$ cat src/rtl/spm_stream_mult.sv
// Handshaked serial-parallel multiplier: x*y streamed out LSB-first through a
// WIDTH-cell carry-save chain, unsigned or two's-complement per operation.

// One carry-save cell: full adder of the partial product with the stored sum
// and carry bits of this lane. 'inv' complements the partial product. The top
// lane uses it in signed mode to turn the negative-weight x MSB term into a
// non-negative one.
module spm_csa_cell (
    input  logic x_bit,
    input  logic b,
    input  logic inv,
    input  logic s_in,
    input  logic c_in,
    output logic sum,
    output logic carry
);
    logic pp;

    assign pp    = (x_bit & b) ^ inv;
    assign sum   = pp ^ s_in ^ c_in;
    assign carry = (pp & s_in) | (pp & c_in) | (s_in & c_in);
endmodule

module spm_stream_mult #(
    parameter int WIDTH     = 32,
    parameter bit SIGNED_EN = 1'b1
) (
    input  logic             clk,
    input  logic             rst,
    input  logic             start_valid,
    output logic             start_ready,
    input  logic [WIDTH-1:0] x,
    input  logic [WIDTH-1:0] y,
    input  logic             tc,
    input  logic             abort,
    output logic             p,
    output logic             p_valid,
    output logic             p_last,
    output logic             busy
);
    localparam int CW = $clog2(2 * WIDTH);
    localparam logic [CW-1:0] K_LAST = CW'(2 * WIDTH - 1);

    typedef enum logic {IDLE, RUN} state_t;

    // Latched operation: multiplicand, remaining multiplier bits (y shifted
    // right with sign fill, so bit 0 is always the next bit to feed), mode.
    typedef struct packed {
        logic [WIDTH-1:0] x;
        logic [WIDTH-1:0] y_sh;
        logic             tc;
    } op_t;

    state_t           state, state_nxt;
    op_t              op_q, op_nxt;
    logic [CW-1:0]    k_q, k_nxt;
    logic [WIDTH-1:0] s_q, c_q, s_nxt, c_nxt;
    logic             rdy_q, rdy_nxt;
    logic             p_nxt, pv_nxt, pl_nxt;
    logic             adv;

    logic             tc_in, accept, b, tc_op;
    logic [WIDTH-1:0] x_op, s_cur, c_cur, sum, carry;

    assign tc_in       = SIGNED_EN ? tc : 1'b0;
    assign busy        = (state == RUN);
    // Abort during an operation also vetoes a restart in its last cycle.
    assign start_ready = rdy_q & ~(busy & abort);
    assign accept      = start_valid & start_ready;

    // Product bit k is registered on the edge of accept + k, so bit 0 is
    // computed straight from the port operands on the accept edge, with the
    // csa state taken as cleared. In signed mode the top lane's carry is
    // seeded with 1 on that step: summing the complemented MSB partial
    // products over all 2*WIDTH steps leaves an offset of -2^(WIDTH-1)
    // modulo 2^(2*WIDTH), and this seed cancels it.
    assign x_op  = accept ? x : op_q.x;
    assign tc_op = accept ? tc_in : op_q.tc;
    assign b     = accept ? y[0] : op_q.y_sh[0];
    assign s_cur = accept ? '0 : s_q;
    assign c_cur = accept ? {tc_in, {(WIDTH-1){1'b0}}} : c_q;

    for (genvar i = 0; i < WIDTH; i++) begin : g_cell
        spm_csa_cell u_cell (
            .x_bit (x_op[i]),
            .b     (b),
            .inv   ((i == WIDTH - 1) ? tc_op : 1'b0),
            .s_in  (s_cur[i]),
            .c_in  (c_cur[i]),
            .sum   (sum[i]),
            .carry (carry[i])
        );
    end

    // Next-state, operand latch, csa update and output bit selection.
    always_comb begin
        state_nxt = state;
        op_nxt    = op_q;
        k_nxt     = k_q;
        s_nxt     = s_q;
        c_nxt     = c_q;
        p_nxt     = 1'b0;
        pv_nxt    = 1'b0;
        pl_nxt    = 1'b0;
        adv       = 1'b0;
        case (state)
            IDLE: begin
                if (accept) begin
                    state_nxt   = RUN;
                    k_nxt       = '0;
                    op_nxt.x    = x;
                    op_nxt.y_sh = {tc_in & y[WIDTH-1], y[WIDTH-1:1]};
                    op_nxt.tc   = tc_in;
                    adv         = 1'b1;
                end
            end
            RUN: begin
                if (abort) begin
                    state_nxt = IDLE;
                    k_nxt     = '0;
                    s_nxt     = '0;
                    c_nxt     = '0;
                end else if (accept) begin
                    // Back-to-back restart from the last-bit cycle.
                    k_nxt       = '0;
                    op_nxt.x    = x;
                    op_nxt.y_sh = {tc_in & y[WIDTH-1], y[WIDTH-1:1]};
                    op_nxt.tc   = tc_in;
                    adv         = 1'b1;
                end else if (k_q == K_LAST) begin
                    state_nxt = IDLE;
                    k_nxt     = '0;
                    s_nxt     = '0;
                    c_nxt     = '0;
                end else begin
                    k_nxt       = k_q + CW'(1);
                    op_nxt.y_sh = {op_q.tc & op_q.y_sh[WIDTH-1], op_q.y_sh[WIDTH-1:1]};
                    pl_nxt      = (k_nxt == K_LAST);
                    adv         = 1'b1;
                end
            end
            default: state_nxt = IDLE;
        endcase
        // Shift the csa frame right by one lane and emit lane 0's sum.
        if (adv) begin
            s_nxt  = {1'b0, sum[WIDTH-1:1]};
            c_nxt  = carry;
            p_nxt  = sum[0];
            pv_nxt = 1'b1;
        end
        rdy_nxt = (state_nxt == IDLE) || (k_nxt == K_LAST);
    end

    // State, datapath and registered outputs.
    always_ff @(posedge clk or negedge rst) begin
        if (!rst) begin
            state   <= IDLE;
            op_q    <= '0;
            k_q     <= '0;
            s_q     <= '0;
            c_q     <= '0;
            rdy_q   <= 1'b0;
            p       <= 1'b0;
            p_valid <= 1'b0;
            p_last  <= 1'b0;
        end else begin
            state   <= state_nxt;
            op_q    <= op_nxt;
            k_q     <= k_nxt;
            s_q     <= s_nxt;
            c_q     <= c_nxt;
            rdy_q   <= rdy_nxt;
            p       <= p_nxt;
            p_valid <= pv_nxt;
            p_last  <= pl_nxt;
        end
    end
endmodule

$ cat config.mk
export PLATFORM = ihp-sg13g2
export DESIGN_NAME = spm_stream_mult
export DESIGN_NICKNAME = d
export VERILOG_FILES = /design/src/rtl/spm_stream_mult.sv
export SDC_FILE = /design/constraint.sdc
export NUM_CORES = 1
export LEC_CHECK = 0
export ABC_AREA = 1
export BUFFER_PORTS_ARGS = -buffer_cell sg13g2_buf_4
export CORE_MARGIN = 30
export CORE_UTILIZATION = 39
export DETAILED_ROUTE_END_ITERATION = 16
export SLEW_MARGIN = 20
export SYNTH_ARGS = -nofsm -noshare
export SYNTH_HDL_FRONTEND = slang
export SYNTH_SLANG_ARGS = --single-unit
$ cat constraint.sdc
create_clock -name clk -period 4.4 [get_ports clk]
set_input_delay 0.88 -clock clk [delete_from_list [all_inputs] [get_ports clk]]
set_output_delay 0.88 -clock clk [all_outputs]
set_load 0.01 [all_outputs]
==> results by group, run 1 <==
Run status
  – Status: finished with violations
  – Failing checks: fanout limit

Synthesis
  – Yosys warns: 1
  – Mapped Area: 14,000 um2
  – Sequential share of the synthesized area: 0.483
  – Seq cells post-synth: 138
  – Syn_area_per_cell: 13.9 um2
  – Netlist cell types: 24
  – Post-Syn Instances: 1,011
  – Syn nets: 1,080
  – Ys flop type: dfrbpq_1

CTS
  – Clk sinks: 138
  – CTS H-tree lvls: 5
  – CTS Buf Count: 49
  – CTS resizes: 0
  – Cts hold-fix bufs: 0
  – CTS tree: done
  – Post-CTS setup buffers: 0
  – Worst skew pair latency: 370 ps
  – Max clock buf depth: 3
  – Clk root buf: buf_8
  – CTS clk-pin slew, worst paths: 20 ps

Setup path
  – Setup crit start kind: primary input
  – Critical path class: primary input to output port
  – Crit path DAT: 1550 ps
  – CP top delay family: buffers and inverters
  – Cells along the critical path: buf_4 > nand2_2 > buf_1 > inv_1 > nor2_1 > buf_4
  – CP most frequent cell: buf_4
  – Buffers and inverters on the worst path: 4
  – Crit path capture type: output port
  – Slowest CP cell: buf_1
  – Crit-path max cell delay: 250 ps
  – Crit path max fanout: 8
  – WP data required: 3520 ps

Run
  – MaxCap Viol Count: 0

Route
  – Metal3 Wirelength: 12.2 mm
  – DR vias: 6,778
  – Total wire length: 26.6 mm
  – DR WL/cell: 22.5 um
  – DRC errors left: 0
  – DR pass1 iterations: 4
  – Initial DRC count: 209
  – DR WL Metal4: 711 um
  – Vias/cell: 5.73
  – Wl on Metal2: 13.6 mm
  – Post-route ant nets: 0

Power and ir drop
  – Maximum vdd drop: 0.0151 V
  – Net Sw Power: 1.56 mW
  – Seq pwr share: 0.440
  – Pint: 3.94 mW
  – Clk pwr share: 0.279
  – Tot Pwr: 5.51 mW
  – Cell Pwr Density: 333 nW/um2
  – Switching share of power: 0.283
  – Combinational share of power: 0.280
  – Leak: 1300 nW

Timing
  – Period utilization: 0.552
  – Setup TNS: 0 ps
  – Final Max Slew Viols: 0
  – Max-fanout violation count: 1
  – Fin crit period: 2430 ps
  – Worst Clk Skew: 9.88 ps
  – Final hold vios: 0
  – Final hold slack: 287 ps
  – Rel. slew slack: 0.892
  – RSZ-0062 raised after global routing: false
  – Setup ws final: 1970 ps
  – Fmax: 0.412 GHz
  – Slew @ Worst Pin: 270 ps
  – # setup viols final: 0

Layout
  – Antenna cells: 0
  – Most frequent cells in the layout: 319 x nand2_1, 138 x dfrbpq_1, 128 x nand3_1
  – Area grow syn2layout: 18.0%
  – Final instance area: 16,500 um2
  – Fin nets: 1,243
  – Layout cell share with drive strength beyond 1: 0.107
  – Multi-input gate area in the final layout: 5840 um2
  – Leading cell type in the layout, fill and taps excluded: nand2_1
  – Register Area: 6760 um2
  – Fill cell count: 2,148

Floorplan
  – Vert. Die Dim: 250 um
  – Core Area: 35,700 um2
  – Width of the die: 250 um
  – Initial Util: 0.392
  – I/O pins: 74
  – # Taps: 0
  – Rows: 50
  – DIE AREA: 62,300 um2

Placement
  – DP Area: 15,000 um2
  – Port Buffers: 73
  – GPL Wtd Cong: 0.502
  – DP HPWL: 20.1 mm
  – Placement Setup Slack: 1750 ps

GRT
  – Largest net degree at the start of global routing: 17
  – Initial antenna violation count: 0
  – GR Util Metal2: 0.136
  – GRT Overall Usage: 0.0570
  – First-pass GRT wire length: 42.1 mm
  – Global route hottest layer: Metal2
  – Global-route track usage on Metal3: 0.0959
  – GRT overflow: 0
  – GR Util Metal4: 0.000279
  – Number of global-route vias before repair: 6,882

Hold path
  – Hold/Removal Path Class: register to register
-- worst min-delay path, stage by stage, from the launching register on --
cell and delay, ps:
dfrbpq_1 170, nand2_1 40, nand2_1 40
-- synthesized netlist by cell type (4+ instances only) --
library cell / number / area share
o21ai_1: 99 / 0.064
nand4_1: 34 / 0.026
nand3_1: 128 / 0.083
nand2b_1: 32 / 0.021
nand2_1: 319 / 0.17
a21oi_1: 5 / 0.0032
buf_1: 21 / 0.011
inv_1: 107 / 0.042
nor2_1: 42 / 0.022
a22oi_1: 4 / 0.0031
buf_4: 12 / 0.012
buf_2: 11 / 0.0071
dfrbpq_1: 138 / 0.48
nor2b_1: 33 / 0.021
buf_8: 14 / 0.024
-- layout make-up --
class | instances | share of cell area
flip-flops and latches | 138 | 0.409
multi-input cells | 705 | 0.353
clock inverters | 10 | 0.00329
inverters | 109 | 0.0370
clock buffers | 49 | 0.0909
repair buffers | 171 | 0.107
-- routing by layer --
layer | part of all wire | vias up
Metal4 | 0.027 | 0
Metal3 | 0.46 | 109
Metal2 | 0.51 | 2986
Metal1 | - | 3683
Metal5 | 0 | -
-- path summary, 6_finish.rpt --
kind	from	to	slack, ps	cells after the start
max	abort	start_ready	1970	6
min reg2reg	s_q[12]$_DFFE_PN0P_	s_q[12]$_DFFE_PN0P_	290	2
max in group asynchronous	rst	s_q[13]$_DFFE_PN0P_	2700	5
min in group asynchronous	rst	s_q[24]$_DFFE_PN0P_	720	1
min	s_q[12]$_DFFE_PN0P_	s_q[12]$_DFFE_PN0P_	290	2
max reg2reg	p_valid$_DFF_PN0_	c_q[21]$_DFFE_PN0P_	2400	11
-- stage by stage --
| step | cells | util |
|---|---|---|
| CTS | 1182 | 0.463 |
| floorplan | 1011 | - |
| global placement | 1123 | 0.419 |
| detailed placement | 1123 | 0.419 |
| global route | 1182 | 0.463 |
| finish | 1182 | 0.463 |
-- power by group through the flow --
stage               registers (mW)  logic (mW)  clock network, mW
CTS                           2.43        1.56               1.55
finish                        2.43        1.54               1.54
floorplan                     2.41        1.30                  0
global route                  2.45        1.77               1.61
detailed placement            2.44        1.54                  0
global placement              2.43        1.51                  0
-- sequential cells by signal, summed over array words and instances (netlist names) --
| register | count |
|---|---|
| op_q | 65 |
| k_q | 6 |
| rdy_q | 1 |
| p_last | 1 |
| s_q | 31 |
| p | 1 |
| c_q | 32 |
| p_valid | 1 |
-- kinds of logic after synthesis --
logic type,Yosys count,synth area share
buffers and inverters,168,0.101
xor gates and xnor gates,3,0.00311
DFF,138,0.483
and+or+nand+nor,594,0.343
AOI/OAI and AO/OA,108,0.0704
No activity file was read; power rests on OpenSTA's default activity.
==> run 2: changes to the inputs <==
==> constraint.sdc (replaced) <==
create_clock -name clk -period 2.5 [get_ports clk]
set_input_delay 0.5 -clock clk [delete_from_list [all_inputs] [get_ports clk]]
set_output_delay 0.5 -clock clk [all_outputs]
set_load 0.01 [all_outputs]
==> run 2 against run 1 <==
- clock skew grew 0.83 ps
- the run still ends with fanout limit unresolved
- die area unchanged
- via count is 0.69% lower
==> results by group, run 2 (synthesis results as in run 1) <==
Run status
  – Status: finished with violations
  – Failing checks: fanout limit

Timing
  – Worst Clk Skew: 10.7 ps (+0.832 ps)
  – Slew @ Worst Pin: 373 ps (+102 ps)
  – # setup viols final: 0 (unchanged)
  – Final Max Slew Viols: 0 (unchanged)
  – Final hold vios: 0 (unchanged)
  – Rel. slew slack: 0.851 (-0.0408)
  – Period utilization: 0.744
  – RSZ-0062 raised after global routing: false
  – Max-fanout violation count: 1 (unchanged)
  – Fmax: 0.538 GHz
  – Fin crit period: 1860 ps
  – Setup TNS: 0 ps (unchanged)

Route
  – DR WL Metal4: 505 um (-29%)
  – Total wire length: 26.1 mm (-1.7%)
  – Wl on Metal2: 13.3 mm (-2.1%)
  – Vias/cell: 5.65 (-1.4%)
  – DR WL/cell: 21.9 um (-2.4%)
  – Initial DRC count: 247 (+18%)
  – DRC errors left: 0 (unchanged)
  – DR vias: 6,731 (-0.69%)
  – Top layer used by detailed routing: Metal4
  – DR pass1 iterations: 4 (unchanged)
  – Metal3 Wirelength: 12.3 mm (+0.43%)
  – Post-route ant nets: 0 (unchanged)

GRT
  – Initial antenna violation count: 0 (unchanged)
  – GRT overflow: 0 (unchanged)
  – First-pass GRT wire length: 41.3 mm (-1.8%)
  – Number of global-route vias before repair: 6,833 (-0.71%)
  – GRT Overall Usage: 0.0563 (-0.000664)
  – Largest net degree at the start of global routing: 17 (unchanged)

Setup path
  – Critical path class: register to output port
  – Crit path DAT: 1360 ps (-190 ps)
  – FF-to-FF setup slack: 700 ps (-1700 ps)
  – Crit path capture type: output port
  – Crit path max fanout: 8 (unchanged)
  – Setup crit start kind: register
  – WP data required: 2000 ps (-1520 ps)

CTS
  – Cts hold-fix bufs: 0 (unchanged)
  – Worst skew pair latency: 370 ps (about the same)
  – CTS resizes: 0 (unchanged)
  – CTS Buf Count: 49 (unchanged)
  – CTS H-tree lvls: 5 (unchanged)
  – Max clock buf depth: 3 (unchanged)
  – Post-CTS setup buffers: 0 (unchanged)
  – Clk sinks: 138 (unchanged)
  – CTS tree: done
  – CTS clk-pin slew, worst paths: 30 ps (about the same)
  – Clk root buf: buf_8

Layout
  – Max reg flops: 65 (unchanged)
  – Fill cell count: 2,193 (+2.1%)
  – Multi-input gate area in the final layout: 5840 um2 (unchanged)
  – Most frequent cells in the layout: 319 x nand2_1, 138 x dfrbpq_1, 128 x nand3_1
  – Area grow syn2layout: 18.6%
  – Layout cell share with drive strength beyond 1: 0.113 (+0.00675)
  – Fin nets: 1,252 (+0.72%)
  – Finished Layout Cells: 1,191 (+0.76%)
  – Antenna cells: 0 (unchanged)
  – Register Area: 6760 um2 (unchanged)
  – Leading cell type in the layout, fill and taps excluded: nand2_1
  – Top reg by flops: op_q
  – Largest registers: op_q (65), c_q (32), s_q (31)

Power and ir drop
  – Leak: 1280 nW (-1.1%)
  – Maximum vdd drop: 0.0189 V (+25%)
  – Cell Pwr Density: 585 nW/um2 (+76%)

Floorplan
  – Width of the die: 250 um (unchanged)
  – # Taps: 0 (unchanged)
  – Vert. Die Dim: 250 um (unchanged)
  – Initial Util: 0.392 (unchanged)
  – I/O pins: 74 (unchanged)
  – DIE AREA: 62,300 um2 (unchanged)
  – Core Area: 35,700 um2 (unchanged)
  – Rows: 50 (unchanged)

Placement
  – DP HPWL: 19.8 mm (-1.6%)
  – GPL Wtd Cong: 0.501 (-0.18%)
  – DP Cell Count: 1,132 (+0.80%)
  – Port Buffers: 73 (unchanged)

Hold path
  – Hold/Removal Path Class: register to register

Run
  – MaxCap Viol Count: 0 (unchanged)
-- run 2: path summary, 6_finish.rpt --
kind | start | to | cells after the start
min in group asynchronous | rst | c_q[26]$_DFFE_PN0P_ | 1
worst min-delay path | s_q[5]$_DFFE_PN0P_ | s_q[5]$_DFFE_PN0P_ | 2
worst min register to register | s_q[5]$_DFFE_PN0P_ | s_q[5]$_DFFE_PN0P_ | 2
max in group asynchronous | rst | c_q[7]$_DFFE_PN0P_ | 4
worst max register to register | rdy_q$_DFF_PN0_ | c_q[23]$_DFFE_PN0P_ | 9
worst max-delay path | rdy_q$_DFF_PN0_ | start_ready | 5
-- run 2: power by group --
part           internal [mW]  total, mW  switching, mW
logic                  0.957       2.74           1.78
registers               4.11       4.28          0.169
clock network           1.91       2.72          0.808
total                   6.97       9.73           2.76
-- run 2: metrics by stage --
| stage | setup slack (ps) | hold WS, ps | cell area (um2) | total power, mW | utilization |
|---|---|---|---|---|---|
| 2_1_floorplan | 880 | 269 | 14000 | 6.54 | - |
| 3_3_place_gp | 479 | 281 | 15100 | 6.96 | 0.421 |
| 3_5_place_dp | 409 | 282 | 15100 | 7.03 | 0.421 |
| 4_1_cts | 604 | 292 | 16600 | 9.77 | 0.465 |
| 5_1_grt | 501 | 307 | 16600 | 10.3 | 0.465 |
| 6_report | 641 | 292 | 16600 | 9.73 | 0.465 |
-- run 2: worst max-delay path, cell delays in order (launching register included) --
cell and delay (ps):
dfrbpq_1 290, buf_1 260, buf_1 220, inv_1 60
nor2_1 70, buf_4 100
-- run 2: routing by layer --
metal / global-route usage / vias up
Metal2: 0.132 / 2961
Metal3: 0.0968 / 76
Metal4: 0.000139 / 0
Metal1: - / 3694
Metal5: 0 / -
-- run 2: cell type report --
cell class,instances,area share
Inverter,109,0.0368
Timing Repair Buffer,180,0.111
Sequential cell,138,0.407
Clock inverter,10,0.00328
Clock buffer,49,0.0905
Multi-Input combinational cell,705,0.351
==> run 3: changes to the inputs <==
--- a/config.mk
+++ b/config.mk
@@ -5,7 +5,7 @@
 export SDC_FILE = /design/constraint.sdc
 export NUM_CORES = 1
 export LEC_CHECK = 0
-export ABC_AREA = 1
+export ABC_AREA = 0
 export BUFFER_PORTS_ARGS = -buffer_cell sg13g2_buf_4
 export CORE_MARGIN = 30
 export CORE_UTILIZATION = 39
==> constraint.sdc (replaced) <==
create_clock -name clk -period 1.6 [get_ports clk]
set_input_delay 0.32 -clock clk [delete_from_list [all_inputs] [get_ports clk]]
set_output_delay 0.32 -clock clk [all_outputs]
set_load 0.01 [all_outputs]
==> run 3 against run 2 <==
- the run still ends with fanout limit unresolved
- final cell count shrank 16%
- area after synthesis grew 3.5%
- sequential share of layout area shrank 1.3 points
- utilization grew 0.75 points
- critical path depth grew 3
- die area grew 2.6%
- largest power group unchanged
==> results by group, run 3 <==
Route
  – Total wire length: 29.9 mm (+15%)
  – Post-route ant nets: 0 (unchanged)
  – Initial DRC count: 383 (+55%)
  – DRC errors left: 0 (unchanged)
  – DR vias: 6,583 (-2.2%)
  – DR WL/cell: 29.9 um (+36%)
  – Vias/cell: 6.58 (+16%)
  – DR pass1 iterations: 5 (+1)

CTS
  – CTS clk-pin slew, worst paths: 30 ps (about the same)
  – Worst skew pair latency: 370 ps (about the same)
  – Clk sinks: 138 (unchanged)
  – CTS resizes: 0 (unchanged)
  – Clk root buf: buf_8
  – Max clock buf depth: 3 (unchanged)
  – Post-CTS setup buffers: 0 (unchanged)
  – CTS H-tree lvls: 5 (unchanged)
  – Cts hold-fix bufs: 0 (unchanged)
  – CTS tree: done
  – CTS Buf Count: 49 (unchanged)

Setup path
  – Crit Reg-Reg Endpoint: c_q[29]$_DFFE_PN0P_
  – Setup crit start kind: register
  – Crit path capture type: register
  – Worst r2r path cells: 8 (-1)
  – Crit path DAT: 1640 ps (+280 ps)
  – R2r startpoint: k_q[2]$_DFF_PN0_
  – WP data required: 1840 ps (-160 ps)
  – Critical path class: register to register
  – FF-to-FF setup slack: 190 ps (-510 ps)
  – Crit path max fanout: 8 (unchanged)

Layout
  – Layout Utilization: 0.473 (+0.00754)
  – Final instance area: 17,200 um2 (+3.4%)
  – Multi-input gate area in the final layout: 6500 um2 (+11%)
  – Leading cell type in the layout, fill and taps excluded: dfrbpq_1
  – Area grow syn2layout: 18.6% (about the same)
  – Register Area: 6760 um2 (unchanged)
  – Antenna cells: 0 (unchanged)
  – Layout cell share with drive strength beyond 1: 0.153 (+0.0395)
  – Max reg flops: 65 (unchanged)
  – Top reg by flops: op_q
  – Fill cell count: 2,121 (-3.3%)
  – Fin nets: 1,062 (-15%)
  – Most frequent cells in the layout: 138 x dfrbpq_1, 127 x o21ai_1, 113 x buf_1
  – Largest registers: op_q (65), c_q (32), s_q (31)

GRT
  – GRT overflow: 0 (unchanged)
  – GRT Overall Usage: 0.0620 (+0.00565)
  – Initial antenna violation count: 0 (unchanged)
  – First-pass GRT wire length: 46.9 mm (+14%)
  – Number of global-route vias before repair: 7,008 (+2.6%)
  – Largest net degree at the start of global routing: 17 (unchanged)

Synthesis
  – Sequential share of the synthesized area: 0.466 (-0.0162)
  – Seq cells post-synth: 138 (unchanged)
  – Ys flop type: dfrbpq_1
  – Yosys warns: 1 (unchanged)
  – Syn nets: 880 (-19%)
  – Largest area contributor in the netlist: dfrbpq_1
  – Syn_area_per_cell: 17.9 um2 (+29%)
  – Ranking of synthesized cells by area: dfrbpq_1 47%, mux2_1 12%, o21ai_1 7.9%
  – Most numerous cell in the Yosys netlist: dfrbpq_1
  – Mapped Area: 14,500 um2 (+3.5%)
  – Post-synth top cells: 138 x dfrbpq_1, 127 x o21ai_1, 95 x mux2_1
  – Netlist cell types: 30 (+25%)
  – Synth top area share: 0.466 (-0.0162)
  – Post-Syn Instances: 811 (-20%)

Timing
  – RSZ-0062 raised after global routing: false
  – Period utilization: 0.880
  – Setup TNS: 0 ps (unchanged)
  – Max-fanout violation count: 1 (unchanged)
  – Rel. slew slack: 0.899 (+0.0472)
  – Final Max Slew Viols: 0 (unchanged)
  – Fin crit period: 1410 ps
  – # setup viols final: 0 (unchanged)
  – Setup ws final: 191 ps (-450 ps)
  – Slew @ Worst Pin: 254 ps (-118 ps)
  – Fmax: 0.710 GHz
  – Worst Clk Skew: 5.87 ps (-4.84 ps)
  – Final hold vios: 0 (unchanged)

Hold path
  – Hold path start: y[31]
  – WHS Endpoint: op_q[32]$_DFFE_PN0P_
  – Hold Crit Depth: 3 (+1)
  – Hold/Removal Path Class: primary input to register

Placement
  – Placement Setup Slack: 45.4 ps (-363 ps)
  – DP Area: 15,600 um2 (+3.8%)
  – GPL Wtd Cong: 0.519 (+3.5%)
  – Port Buffers: 73 (unchanged)
  – DP HPWL: 22.5 mm (+13%)

Run
  – MaxCap Viol Count: 0 (unchanged)

Floorplan
  – # Taps: 0 (unchanged)
  – Rows: 50 (unchanged)
  – Core Area: 36,400 um2 (+1.8%)
  – DIE AREA: 63,900 um2 (+2.6%)
  – Initial Util: 0.399 (+0.00652)
  – I/O pins: 74 (unchanged)
  – Vert. Die Dim: 253 um (+1.3%)
  – Width of the die: 253 um (+1.3%)

Power and ir drop
  – Cell Pwr Density: 884 nW/um2 (+51%)
  – Maximum vdd drop: 0.0130 V (-31%)
  – Leak: 1310 nW (+2.3%)

Run status
  – Failing checks: fanout limit
  – Status: finished with violations
## run 3: cell count changes after synthesis, moves of 30 or more
cell,change
inv_1,-72
a21oi_1,+32
nor2b_1,-33
xnor2_1,+59
nand2_1,-275
nand2b_1,-30
a221oi_1,+30
and2_1,+34
mux2_1,+95
nor2_1,-34
nand3_1,-121
## run 3: layout make-up
| type | instances | area share |
|---|---|---|
| multi-input cells | 557 | 0.378 |
| clock inverters | 10 | 0.00317 |
| clock buffers | 49 | 0.0875 |
| repair buffers | 210 | 0.126 |
| flip-flops and latches | 138 | 0.393 |
| inverters | 37 | 0.0121 |
## run 3: worst max-delay path: stages (launching register included)
cell and delay, ps:
dfrbpq_1 230, nand4_1 190, nor3_2 130, buf_4 150
buf_4 120, buf_1 160, a221oi_1 80, o21ai_1 130
a21oi_1 90
## run 3: report_power, final
group	switching [mW]	internal (mW)
registers	0.519	6.37
clock network	1.27	2.98
logic	2.00	2.04
## run 3: worst max-delay path by stage
stage	start	cells past startpoint	slack, ps	to
2_1_floorplan	start_valid	10	340	op_q[17]$_DFFE_PN0P_
3_3_place_gp	start_valid	8	100	c_q[28]$_DFFE_PN0P_
3_5_place_dp	start_valid	8	50	c_q[25]$_DFFE_PN0P_
4_1_cts	p_valid$_DFF_PN0_	4	150	start_ready
5_1_grt	k_q[2]$_DFF_PN0_	8	70	c_q[28]$_DFFE_PN0P_
6_report	k_q[2]$_DFF_PN0_	8	190	c_q[29]$_DFFE_PN0P_
## run 3: per-stage QoR
step	instances	hold slack (ps)	power (mW)
after floorplan	811	276	10.0
after global placement	942	290	10.9
after detailed placement	942	297	11.0
after CTS	1001	101	15.3
after global routing	1001	100	15.9
final	1001	123	15.2
## run 3: cells by family (layout without fill, tap and decap cells)
| family | Yosys count | in the layout | synth area share |
|---|---|---|---|
| AOI/OAI and AO/OA | 230 | 230 | 0.160 |
| buffers and inverters | 116 | 306 | 0.0851 |
| DFF | 138 | 138 | 0.466 |
| muxes | 95 | 95 | 0.119 |
| xor gates and xnor gates | 65 | 65 | 0.0651 |
| and+or+nand+nor | 167 | 167 | 0.104 |
## run 3: metal layers
metal | vias to the layer above | routed length [um] | part of all wire | GRT usage
Metal3 | 176 | 14300 | 0.48 | 0.108
Metal4 | 0 | 1020 | 0.034 | 0.00127
Metal5 | - | 0 | 0 | 0
Metal2 | 3010 | 14600 | 0.49 | 0.142
Metal1 | 3397 | - | - | -
